**config.mk**
```make
export PLATFORM = ihp-sg13g2
export DESIGN_NAME = lock_seq_ctrl
export DESIGN_NICKNAME = d
export VERILOG_FILES = /design/src/rtl/lock_seq_pkg.sv /design/src/rtl/lock_timer.sv /design/src/rtl/lock_seq_ctrl.sv
export SDC_FILE = /design/constraint.sdc
export NUM_CORES = 1
export LEC_CHECK = 0
export BUFFER_PORTS_ARGS = -buffer_cell sg13g2_buf_2
export CORE_ASPECT_RATIO = 0.8
export CORE_UTILIZATION = 25
export DETAILED_ROUTE_END_ITERATION = 12
export GPL_ROUTABILITY_DRIVEN = 0
export HOLD_SLACK_MARGIN = 0.1
export SLEW_MARGIN = 5
export SYNTH_ARGS = -nofsm -noshare
export SYNTH_HDL_FRONTEND = slang
export SYNTH_SLANG_ARGS = --single-unit
export TNS_END_PERCENT = 50
```
**constraint.sdc**
```tcl
create_clock -name clk -period 4.85 [get_ports clk]
set_input_delay 0 -clock clk [delete_from_list [all_inputs] [get_ports clk]]
set_output_delay 0 -clock clk [all_outputs]
set_load 0.1 [all_outputs]
```
**src/rtl/lock_seq_pkg.sv**
```systemverilog
// Shared types and constants for the combination-lock sequencer.
// Codes are written in entry order: the first digit entered is the most significant nibble.
package lock_seq_pkg;

  typedef enum logic [2:0] {
    S_IDLE    = 3'd0,
    S_ENTRY   = 3'd1,
    S_CHECK   = 3'd2,
    S_OPEN    = 3'd3,
    S_PROGRAM = 3'd4,
    S_FAIL    = 3'd5,
    S_LOCKOUT = 3'd6
  } state_e;

  localparam logic [1:0] PB_NONE  = 2'b00;
  localparam logic [1:0] PB_SHORT = 2'b01;
  localparam logic [1:0] PB_LONG  = 2'b10;

  localparam int DIG_IDX_W  = 2;
  localparam int MAX_DIGITS = 4;

  // Swaps between entry order (first digit at the top) and display order (digit 0 at [3:0]).
  // The mapping is its own inverse, so it serves both directions.
  function automatic logic [15:0] rev_digits(input logic [15:0] v, input int n);
    logic [15:0] r;
    r = '0;
    for (int i = 0; i < MAX_DIGITS; i++)
      if (i < n) r[4*i +: 4] = v[4*(n-1-i) +: 4];
    return r;
  endfunction

endpackage

```
**src/rtl/lock_timer.sv**
```systemverilog
// Loadable down-counter; done_o is high for the single cycle the count sits at zero after a load.
module lock_timer #(
  parameter int W = 8
) (
  input  logic         clk,
  input  logic         rst,
  input  logic         load_i,
  input  logic [W-1:0] load_val_i,
  output logic         done_o
);

  logic [W-1:0] count_q;
  logic         run_q;

  always_ff @(posedge clk or posedge rst) begin
    if (rst) begin
      count_q <= '0;
      run_q   <= 1'b0;
    end else if (load_i) begin
      count_q <= load_val_i;
      run_q   <= 1'b1;
    end else if (run_q) begin
      if (count_q == '0) run_q   <= 1'b0;
      else               count_q <= count_q - W'(1);
    end
  end

  assign done_o = run_q && (count_q == '0);

endmodule

```
**src/rtl/lock_seq_ctrl.sv**
```systemverilog
// Combination-lock sequencer: code entry, compare, unlock, reprogramming, fail hold and lockout.
// Display outputs are computed from next-state values so they line up with state_o.
module lock_seq_ctrl
  import lock_seq_pkg::*;
#(
  parameter int          NUM_DIGITS     = 4,
  parameter logic [15:0] DEFAULT_CODE   = 16'h1234,
  parameter int          MAX_TRIES      = 3,
  parameter logic [23:0] FAIL_CYCLES    = 24'd6_000_000,
  parameter logic [27:0] LOCKOUT_CYCLES = 28'd120_000_000
) (
  input  logic        clk,
  input  logic        rst,
  input  logic [3:0]  enc,
  input  logic [1:0]  pb_press_type,
  output logic [15:0] digits,
  output logic [3:0]  digit_en,
  output logic [1:0]  cursor,
  output logic [2:0]  state_o,
  output logic        unlocked,
  output logic        fail,
  output logic        alarm
);

  localparam int TRY_W = $clog2(MAX_TRIES + 1);
  localparam logic [27:0] TMR_MAX = (28'(FAIL_CYCLES) > LOCKOUT_CYCLES) ?
                                    28'(FAIL_CYCLES) : LOCKOUT_CYCLES;
  localparam int TMR_W = (TMR_MAX > 28'd1) ? $clog2(TMR_MAX) : 1;
  localparam logic [TMR_W-1:0] FAIL_LOAD = TMR_W'(FAIL_CYCLES - 24'd1);
  localparam logic [TMR_W-1:0] LOCK_LOAD = TMR_W'(LOCKOUT_CYCLES - 28'd1);
  localparam logic [15:0] CODE_MASK = 16'((32'd1 << (4*NUM_DIGITS)) - 32'd1);
  localparam logic [3:0]  EN_MASK   = 4'((32'd1 << NUM_DIGITS) - 32'd1);
  localparam logic [DIG_IDX_W-1:0] LAST = DIG_IDX_W'(NUM_DIGITS - 1);
  localparam logic [TRY_W-1:0] LAST_TRY = TRY_W'(MAX_TRIES - 1);

  state_e               state_q, state_d;
  logic [15:0]          buf_q, buf_d;
  logic [15:0]          code_q, code_d;
  logic [DIG_IDX_W-1:0] cur_q, cur_d;
  logic [TRY_W-1:0]     tries_q, tries_d;
  logic [15:0]          digits_q, digits_d;
  logic [3:0]           den_q, den_d;
  logic                 unl_q, unl_d, fail_q, fail_d, alarm_q, alarm_d;
  logic                 tmr_load, tmr_done;
  logic [TMR_W-1:0]     tmr_val;
  logic                 short_p, long_p;

  assign short_p = (pb_press_type == PB_SHORT);
  assign long_p  = (pb_press_type == PB_LONG);

  lock_timer #(.W(TMR_W)) u_timer (
    .clk        (clk),
    .rst        (rst),
    .load_i     (tmr_load),
    .load_val_i (tmr_val),
    .done_o     (tmr_done)
  );

  always_comb begin
    state_d  = state_q;
    buf_d    = buf_q;
    cur_d    = cur_q;
    code_d   = code_q;
    tries_d  = tries_q;
    tmr_load = 1'b0;
    tmr_val  = '0;
    case (state_q)
      S_IDLE: if (short_p) begin
        buf_d   = '0;
        cur_d   = '0;
        state_d = S_ENTRY;
      end
      S_ENTRY, S_PROGRAM: begin
        if (short_p) begin
          buf_d[{cur_q, 2'b00} +: 4] = enc;
          if (cur_q == LAST) begin
            if (state_q == S_ENTRY) state_d = S_CHECK;
            else begin
              code_d  = rev_digits(buf_d, NUM_DIGITS) & CODE_MASK;
              state_d = S_IDLE;
            end
          end else begin
            cur_d = cur_q + DIG_IDX_W'(1);
          end
        end else if (long_p) begin
          buf_d   = '0;
          state_d = (state_q == S_ENTRY) ? S_IDLE : S_OPEN;
        end
      end
      S_CHECK: begin
        if (buf_q == rev_digits(code_q, NUM_DIGITS)) begin
          tries_d = '0;
          state_d = S_OPEN;
        end else if (tries_q == LAST_TRY) begin
          tmr_load = 1'b1;
          tmr_val  = LOCK_LOAD;
          state_d  = S_LOCKOUT;
        end else begin
          if (tries_q != '1) tries_d = tries_q + TRY_W'(1);
          tmr_load = 1'b1;
          tmr_val  = FAIL_LOAD;
          state_d  = S_FAIL;
        end
      end
      S_OPEN: begin
        if (short_p) state_d = S_IDLE;
        else if (long_p) begin
          cur_d   = '0;
          buf_d   = '0;
          state_d = S_PROGRAM;
        end
      end
      S_FAIL: if (tmr_done) state_d = S_IDLE;
      S_LOCKOUT: if (tmr_done) begin
        tries_d = '0;
        state_d = S_IDLE;
      end
      default: state_d = S_IDLE;
    endcase
  end

  // Display: buffer with the cursor slot following enc live, or the stored code when open.
  always_comb begin
    digits_d = '0;
    den_d    = '0;
    case (state_d)
      S_ENTRY, S_PROGRAM: begin
        digits_d = buf_d;
        digits_d[{cur_d, 2'b00} +: 4] = enc;
        for (int i = 0; i < MAX_DIGITS; i++)
          den_d[i] = (DIG_IDX_W'(i) <= cur_d);
      end
      S_OPEN: begin
        digits_d = rev_digits(code_d, NUM_DIGITS);
        den_d    = 4'hF;
      end
      default: ;
    endcase
    digits_d = digits_d & CODE_MASK;
    den_d    = den_d & EN_MASK;
    unl_d    = (state_d == S_OPEN) || (state_d == S_PROGRAM);
    fail_d   = (state_d == S_FAIL);
    alarm_d  = (state_d == S_LOCKOUT);
  end

  always_ff @(posedge clk or posedge rst) begin
    if (rst) begin
      state_q  <= S_IDLE;
      buf_q    <= '0;
      code_q   <= DEFAULT_CODE & CODE_MASK;
      cur_q    <= '0;
      tries_q  <= '0;
      digits_q <= '0;
      den_q    <= '0;
      unl_q    <= 1'b0;
      fail_q   <= 1'b0;
      alarm_q  <= 1'b0;
    end else begin
      state_q  <= state_d;
      buf_q    <= buf_d;
      code_q   <= code_d;
      cur_q    <= cur_d;
      tries_q  <= tries_d;
      digits_q <= digits_d;
      den_q    <= den_d;
      unl_q    <= unl_d;
      fail_q   <= fail_d;
      alarm_q  <= alarm_d;
    end
  end

  assign digits   = digits_q;
  assign digit_en = den_q;
  assign cursor   = cur_q;
  assign state_o  = state_q;
  assign unlocked = unl_q;
  assign fail     = fail_q;
  assign alarm    = alarm_q;

endmodule

```
==> results of run 1 <==
==> layer usage <==
| layer | track usage | vias up | share of wire |
|---|---|---|---|
| Metal5 | 0 | - | 0.00012 |
| Metal3 | 0.0915 | 68 | 0.54 |
| Metal2 | 0.0956 | 1821 | 0.44 |
| Metal4 | 0 | 2 | 0.024 |
| Metal1 | - | 1987 | - |
==> layout make-up <==
type | instances | share of cell area
flip-flops and latches | 90 | 0.453
multi-input cells | 360 | 0.375
clock buffers | 17 | 0.0770
repair buffers | 83 | 0.0731
inverters | 33 | 0.0186
clock inverters | 6 | 0.00336
==> flip-flops by register name, summed over array words and instances (netlist names) <==
| register | count |
|---|---|
| u_timer.count_q | 27 |
| tries_q | 2 |
| buf_q | 16 |
| code_q | 16 |
| state_o | 3 |
| u_timer.run_q | 1 |
| cursor | 2 |
| fail | 1 |
| unlocked | 1 |
| alarm | 1 |
| digit_en | 4 |
| digits | 16 |
==> metrics by stage <==
step	area, um^2	power (mW)	setup slack (ns)	hold WS (ns)
final	9730	3.27	2.77	0.156
after floorplan	8710	2.36	3.08	0.266
after detailed placement	8870	2.54	2.79	0.255
after global routing	9730	3.42	2.58	0.159
after global placement	8870	2.53	2.88	0.255
after CTS	9730	3.28	2.79	0.132
==> repair_timing <==
| action | CTS | global route |
|---|---|---|
| hold endpoints to repair | 24 | 0 |
| hold buffers | 5 | 0 |
| setup endpoints to repair | 0 | 0 |
==> logic make-up (layout without fill, tap and decap cells) <==
logic type      Yosys count  after routing  synth area share
simple gates            195            195             0.207
buf+inv                  73            139            0.0758
mux                      10             10            0.0208
flops                    90             90             0.506
compound gates          123            123             0.137
xor+xnor                 32             32            0.0533
==> worst max-delay path: cells and delay by family, from the launching register on <==
family,cells,cell delay [ns]
AND/OR/NAND/NOR,4,0.94
XOR/XNOR,1,0.13
AO/OA/AOI/OAI,2,0.21
flip-flops,1,0.20
buffers and inverters,2,0.46
==> final timing paths <==
check | depth (start not counted) | from | endpoint
hold reg to reg | 2 | u_timer.count_q[26] | u_timer.count_q[26]
min in group asynchronous | 3 | rst | u_timer.count_q[1]
hold / removal | 5 | pb_press_type[0] | buf_q[12]
setup / recovery | 9 | buf_q[12] | digits[6]
setup reg to reg | 9 | buf_q[12] | digits[6]
max in group asynchronous | 6 | rst | code_q[10]
==> power by group through the flow <==
| stage | combinational, mW | clock (mW) | sequential [mW] |
|---|---|---|---|
| floorplan | 0.620 | 0 | 1.74 |
| global placement | 1.01 | 0 | 1.52 |
| detailed placement | 1.01 | 0 | 1.52 |
| CTS | 1.02 | 0.742 | 1.52 |
| global route | 1.11 | 0.767 | 1.54 |
| finish | 1.02 | 0.733 | 1.52 |
==> layout by cell type (no fill, tap or decap), types with 3 or more instances in the layout <==
master                count
sg13g2_dfrbpq_1          90
sg13g2_o21ai_1           60
sg13g2_nand2_1           51
sg13g2_buf_1             43
sg13g2_inv_1             38
sg13g2_buf_2             35
sg13g2_a21oi_1           29
sg13g2_a22oi_1           29
sg13g2_nor2_1            28
sg13g2_nand3_1           21
sg13g2_xnor2_1           16
sg13g2_xor2_1            16
sg13g2_buf_16            16
sg13g2_nor3_1            13
sg13g2_and2_1            13
sg13g2_nand2b_1          11
sg13g2_nor2b_1           11
sg13g2_mux2_1            10
sg13g2_or2_1              8
sg13g2_nand3b_1           7
sg13g2_nor4_1             6
sg13g2_dlygate4sd3_1      5
sg13g2_nor4_2             4
sg13g2_nand4_1            4
sg13g2_or3_1              4
sg13g2_or4_1              3
sg13g2_or4_2              3
sg13g2_a221oi_1           3
==> results_dict.tcl, run 1 <==
set metrics [dict create \
    status "complete, but fails checks" \
    violated_checks "fanout limit" \
    r2r_slack_ns 2.77 \
    detail_route.drc_violations 0 \
    worstSetupStartpointType "register" \
    dieArea_um2 49200 \
    vias 3878 \
    drive_gt1_frac 0.114 \
    timing.setup.critical_path_class "reg -> reg" \
    yosysMostFrequentCell "sg13g2_dfrbpq_1" \
    seq_power_share 0.464 \
    number_of_standard_cells_after_synthesis 523 \
    cts.path.max_buffers 2 \
    area.growth.synth_to_final_pct 11.6 \
    drt-wirelength-per-cell_um 29.1 \
    path_cells "xor2_1, nor4_1, nand4_1, a21oi_1, or4_1, buf_1, buf_1, nand3_1, o21ai_1" \
    finalSetupViolations 0 \
    layout.area.seq_um2 4410 \
    first_global_vias 4129 \
    multi_input_comb_area_um2 3650 \
    final_core_utilization 0.287 \
    power_report.internal_total_mw 2.20 \
    clock_power_share 0.224 \
    final_cells 589 \
    required_time_of_the_critical_path_ns 5.01 \
    cellLeakagePower_nw 1560 \
    detailedRoute.firstIterationViolations 231 \
    grt.overflow.total 0 \
    final_net_count 593 \
    clock-skew-final_ns 0.00491 \
    critical_path.max_fanout 8 \
    post-route-min-period_ns 2.08 \
    initial_core_utilization 0.257 \
    worst_path_max_stage_delay_ns 0.37 \
    netlist.area_leader.share 0.506 \
    clk_transition_reported_paths_ns 0.03 \
    route.detailed.vias_per_inst 6.58 \
    ioPinCount 36 \
    core_area_um2 33900 \
    most_instantiated_cells_after_synthesis "sg13g2_dfrbpq_1 (90), sg13g2_o21ai_1 (60), sg13g2_nand2_1 (51), sg13g2_inv_1 (32)" \
    grt_pass1_wl_mm 26.4 \
    fin_crit_sh 0.429 \
    grt_antenna_before_repair 0 \
    cpMaxStageDelayCell "sg13g2_nand4_1" \
    place_inst 561 \
    routed-wl-metal3_mm 9.17 \
    max_cap_viol_count 0 \
    cts_max_level 4 \
    hold_path.class "in -> reg" \
    root_buffer "sg13g2_buf_8" \
    cts_tree "built" \
    power_density_nw_per_um2 336 \
    critPathArrivalTime_ns 2.24 \
    cts_num_sinks 90 \
    grt_setup_unrepaired "false" \
    drv_fanout 1 \
    power.switching_fraction 0.325 \
    ys_seq_elements 90 \
    ant_nets 0 \
    net-switching-power_mw 1.06 \
    flip_flop_cell_with_the_highest_count_after_synthesis "sg13g2_dfrbpq_1" \
    wirelength_metal2_mm 7.52 \
    synth.distinct_cells 37 \
    combinational_share_of_power 0.312 \
    totalNegativeSetupSlack_ns 0 \
    dp_hpwl_mm 13.1 \
    diodes 0 \
    tritoncts.num_buffers 17 \
    synth_fp_nets 531 \
    slew_headroom 0.854 \
    routed_wirelength_mm 17.1 \
    synth_area_per_cell_um2 16.7 \
    die_y_um 202 \
    tapcell.inserted 0 \
    ys_seq_area_frac 0.506 \
    wl_metal4_um 418 \
    source_to_sink_clock_delay_at_the_later_pin_of_the_worst_skew_pair_ns 0.30 \
    die_width_um 244 \
    path_common_cell "sg13g2_buf_1" \
    timing.final.hold_violations 0 \
    floorplan.rows 43 \
    grt_start_max_net_pins 17 \
    vdd_ir_drop_max_mv 5.62 \
    timing.critical_path.to_type "register" \
    port-buffer-count 35 \
    syn_area_um2 8710 \
    netlist_top_cells_area "sg13g2_dfrbpq_1 (51%), sg13g2_o21ai_1 (6.2%), sg13g2_nand2_1 (4.2%), sg13g2_a22oi_1 (3.6%), sg13g2_a21oi_1 (3.0%)" \
    postCtsSetupBuffers 0 \
    slew_violations 0 \
    max_freq_ghz 0.480 \
    worst_slew_pin_slew_ns 0.366 \
    firstDrtPassIters 4 \
    ys.warnings.count 1 \
    track_usage 0.0469 \
    n_fill_cell 2261 \
    synth_area_leader_cell "sg13g2_dfrbpq_1" \
    ctsResizeCount 0 \
]
(Power assumes the default switching activity.)
==> inputs of run 2 (changes only) <==
==> constraint.sdc (replaced) <==
create_clock -name clk -period 1.9 [get_ports clk]
set_input_delay 0 -clock clk [delete_from_list [all_inputs] [get_ports clk]]
set_output_delay 0 -clock clk [all_outputs]
set_load 0.1 [all_outputs]
==> run 2 against run 1 <==
Compared with the run above: the run still ends with fanout limit unresolved; setup slack worse by 2.6 ns; total power rose to 2.6 times the previous value; via count down 1.0%; core utilization up 0.41 points; hold slack better by 0.025 ns; non-clock buffer count up 14; routed wire length down 1.1%; fmax up 20%; combinational power rose to 2.6 times the previous value; sequential share of layout area down 0.63 points; first-iteration DRC count down 27%; clock skew up 0.019 ns; critical path type unchanged; largest power group unchanged.
==> results_dict.tcl, run 2 (synthesized netlist as in run 1, its figures left out) <==
set metrics [dict create \
    dp_hpwl_mm 13.0 \
    routed-wl-metal3_mm 8.89 \
    layout.cells.most_common_list "sg13g2_dfrbpq_1 (90), sg13g2_o21ai_1 (60), sg13g2_nand2_1 (51), sg13g2_buf_1 (51), sg13g2_buf_2 (41)" \
    timing.critical_path.to_type "register" \
    max_flop_register "u_timer.count_q" \
    clock_power_share 0.223 \
    drv_fanout 1 \
    timing.hold.ws_ns 0.181 \
    timing.setup.critical_path_class "reg -> reg" \
    grt_antenna_before_repair 0 \
    die_y_um 202 \
    max_cap_viol_count 0 \
    cts_tree "built" \
    status "complete, but fails checks" \
    cts_max_level 4 \
    grt.overflow.total 0 \
    slew_violations 0 \
    root_buffer "sg13g2_buf_8" \
    tritoncts.num_buffers 17 \
    ioPinCount 36 \
    wirelength_metal2_mm 7.73 \
    layout.area.seq_um2 4410 \
    finalSetupViolations 0 \
    seq_power_share 0.461 \
    holdPathStages 5 \
    length_in_cells_of_the_worst_reg_to_reg_path 10 \
    worst_slew_pin_slew_ns 0.303 \
    combinational_share_of_power 0.317 \
    tapcell.inserted 0 \
    max_freq_ghz 0.576 \
    n_fill_cell 2269 \
    largest_register_ff_count 27 \
    vias 3839 \
    diodes 0 \
    cellLeakagePower_nw 1550 \
    net-switching-power_mw 2.73 \
    grt_setup_unrepaired "false" \
    layout_commonest_cell "sg13g2_dfrbpq_1" \
    worstSetupEndpoint "digits[13]" \
    grt_pass1_wl_mm 26.7 \
    timing.final.hold_violations 0 \
    area.growth.synth_to_final_pct 13.2 \
    cts_num_sinks 90 \
    power_report.internal_total_mw 5.66 \
    ant_nets 0 \
    detail_route.drc_violations 0 \
    initial_core_utilization 0.257 \
    final_net_count 607 \
    regToRegStartpoint "buf_q[12]" \
    hold_path_startpoint "pb_press_type[1]" \
    worst_r2r_endpoint "digits[13]" \
    power_density_nw_per_um2 850 \
    track_usage 0.0468 \
    power.switching_fraction 0.325 \
    dieArea_um2 49200 \
    routed_wirelength_mm 16.9 \
    firstDrtPassIters 4 \
    critPathArrivalTime_ns 1.91 \
    floorplan.rows 43 \
    cts.path.max_buffers 2 \
    fin_crit_sh 0.914 \
    wl_metal4_um 307 \
    slew_headroom 0.879 \
    clock-skew-final_ns 0.0243 \
    hold_path.class "in -> reg" \
    violated_checks "fanout limit" \
    core_area_um2 33900 \
    vdd_ir_drop_max_mv 7.60 \
    drt-wirelength-per-cell_um 28.1 \
    post-route-min-period_ns 1.74 \
    grt_start_max_net_pins 17 \
    source_to_sink_clock_delay_at_the_later_pin_of_the_worst_skew_pair_ns 0.31 \
    totalNegativeSetupSlack_ns 0 \
    r2r_slack_ns 0.16 \
    port-buffer-count 35 \
    drive_gt1_frac 0.126 \
    critical_path.max_fanout 8 \
    required_time_of_the_critical_path_ns 2.07 \
    startpoint "buf_q[12]" \
    detailedRoute.firstIterationViolations 168 \
    die_width_um 244 \
    first_global_vias 4205 \
    clk_transition_reported_paths_ns 0.03 \
    worstSetupStartpointType "register" \
    route.detailed.vias_per_inst 6.37 \
    multi_input_comb_area_um2 3670 \
]
run 2: changes by cell type in the layout (fill, tap and decap cells not counted), sizes merged:
cell / delta
buf: +14
run 2: area by class of cell:
type | instances | area share
Sequential cell | 90 | 0.447
Multi-Input combinational cell | 360 | 0.372
Timing Repair Buffer | 97 | 0.0835
Clock buffer | 17 | 0.0759
Inverter | 33 | 0.0184
Clock inverter | 6 | 0.00331
run 2: routing by layer:
metal / share of wire / up-vias / GRT usage
Metal5: 0 / - / 0
Metal4: 0.018 / 0 / 0.00216
Metal3: 0.53 / 49 / 0.0879
Metal2: 0.46 / 1778 / 0.0976
Metal1: - / 2012 / -
run 2: critical path, stage by stage, from the launching register on:
cell and delay, ns:
sg13g2_dfrbpq_1 0.19, sg13g2_xor2_1 0.14, sg13g2_nor4_2 0.22, sg13g2_nand4_1 0.15
sg13g2_buf_2 0.13, sg13g2_buf_1 0.09, sg13g2_a21oi_1 0.08, sg13g2_or4_1 0.20
sg13g2_buf_1 0.22, sg13g2_nand3_1 0.12, sg13g2_o21ai_1 0.06
run 2: worst min-delay path by stage:
stage	to	slack (ns)
final	state_o[2]	0.18
after global routing	buf_q[13]	0.17
after CTS	state_o[2]	0.16
after detailed placement	code_q[2]	0.22
after global placement	code_q[2]	0.21
after floorplan	code_q[2]	0.27
run 2: timing repair:
item                                    CTS  global route
endpoints found under the hold margin    29             0
endpoints found under the setup margin    0            20
setup buffers                             0             1
hold buffers                              5             0
gates resized for setup                   0             3
run 2: stage by stage:
stage,power [mW],cells,utilization,setup slack [ns],instance area (um^2)
2_1_floorplan,6.03,523,-,0.133,8710
6_report,8.39,603,0.291,0.162,9870
3_5_place_dp,6.51,574,0.265,0.0677,8970
4_1_cts,8.40,602,0.290,0.0556,9830
5_1_grt,8.80,603,0.291,0.0106,9870
3_3_place_gp,6.49,574,0.265,0.148,8970
run 2: power groups by stage:
stage | sequential (mW) | combinational (mW) | clock, mW
6_report | 3.86 | 2.66 | 1.87
3_3_place_gp | 3.88 | 2.60 | 0
3_5_place_dp | 3.89 | 2.62 | 0
4_1_cts | 3.87 | 2.64 | 1.89
5_1_grt | 3.93 | 2.91 | 1.97
2_1_floorplan | 4.44 | 1.58 | 0
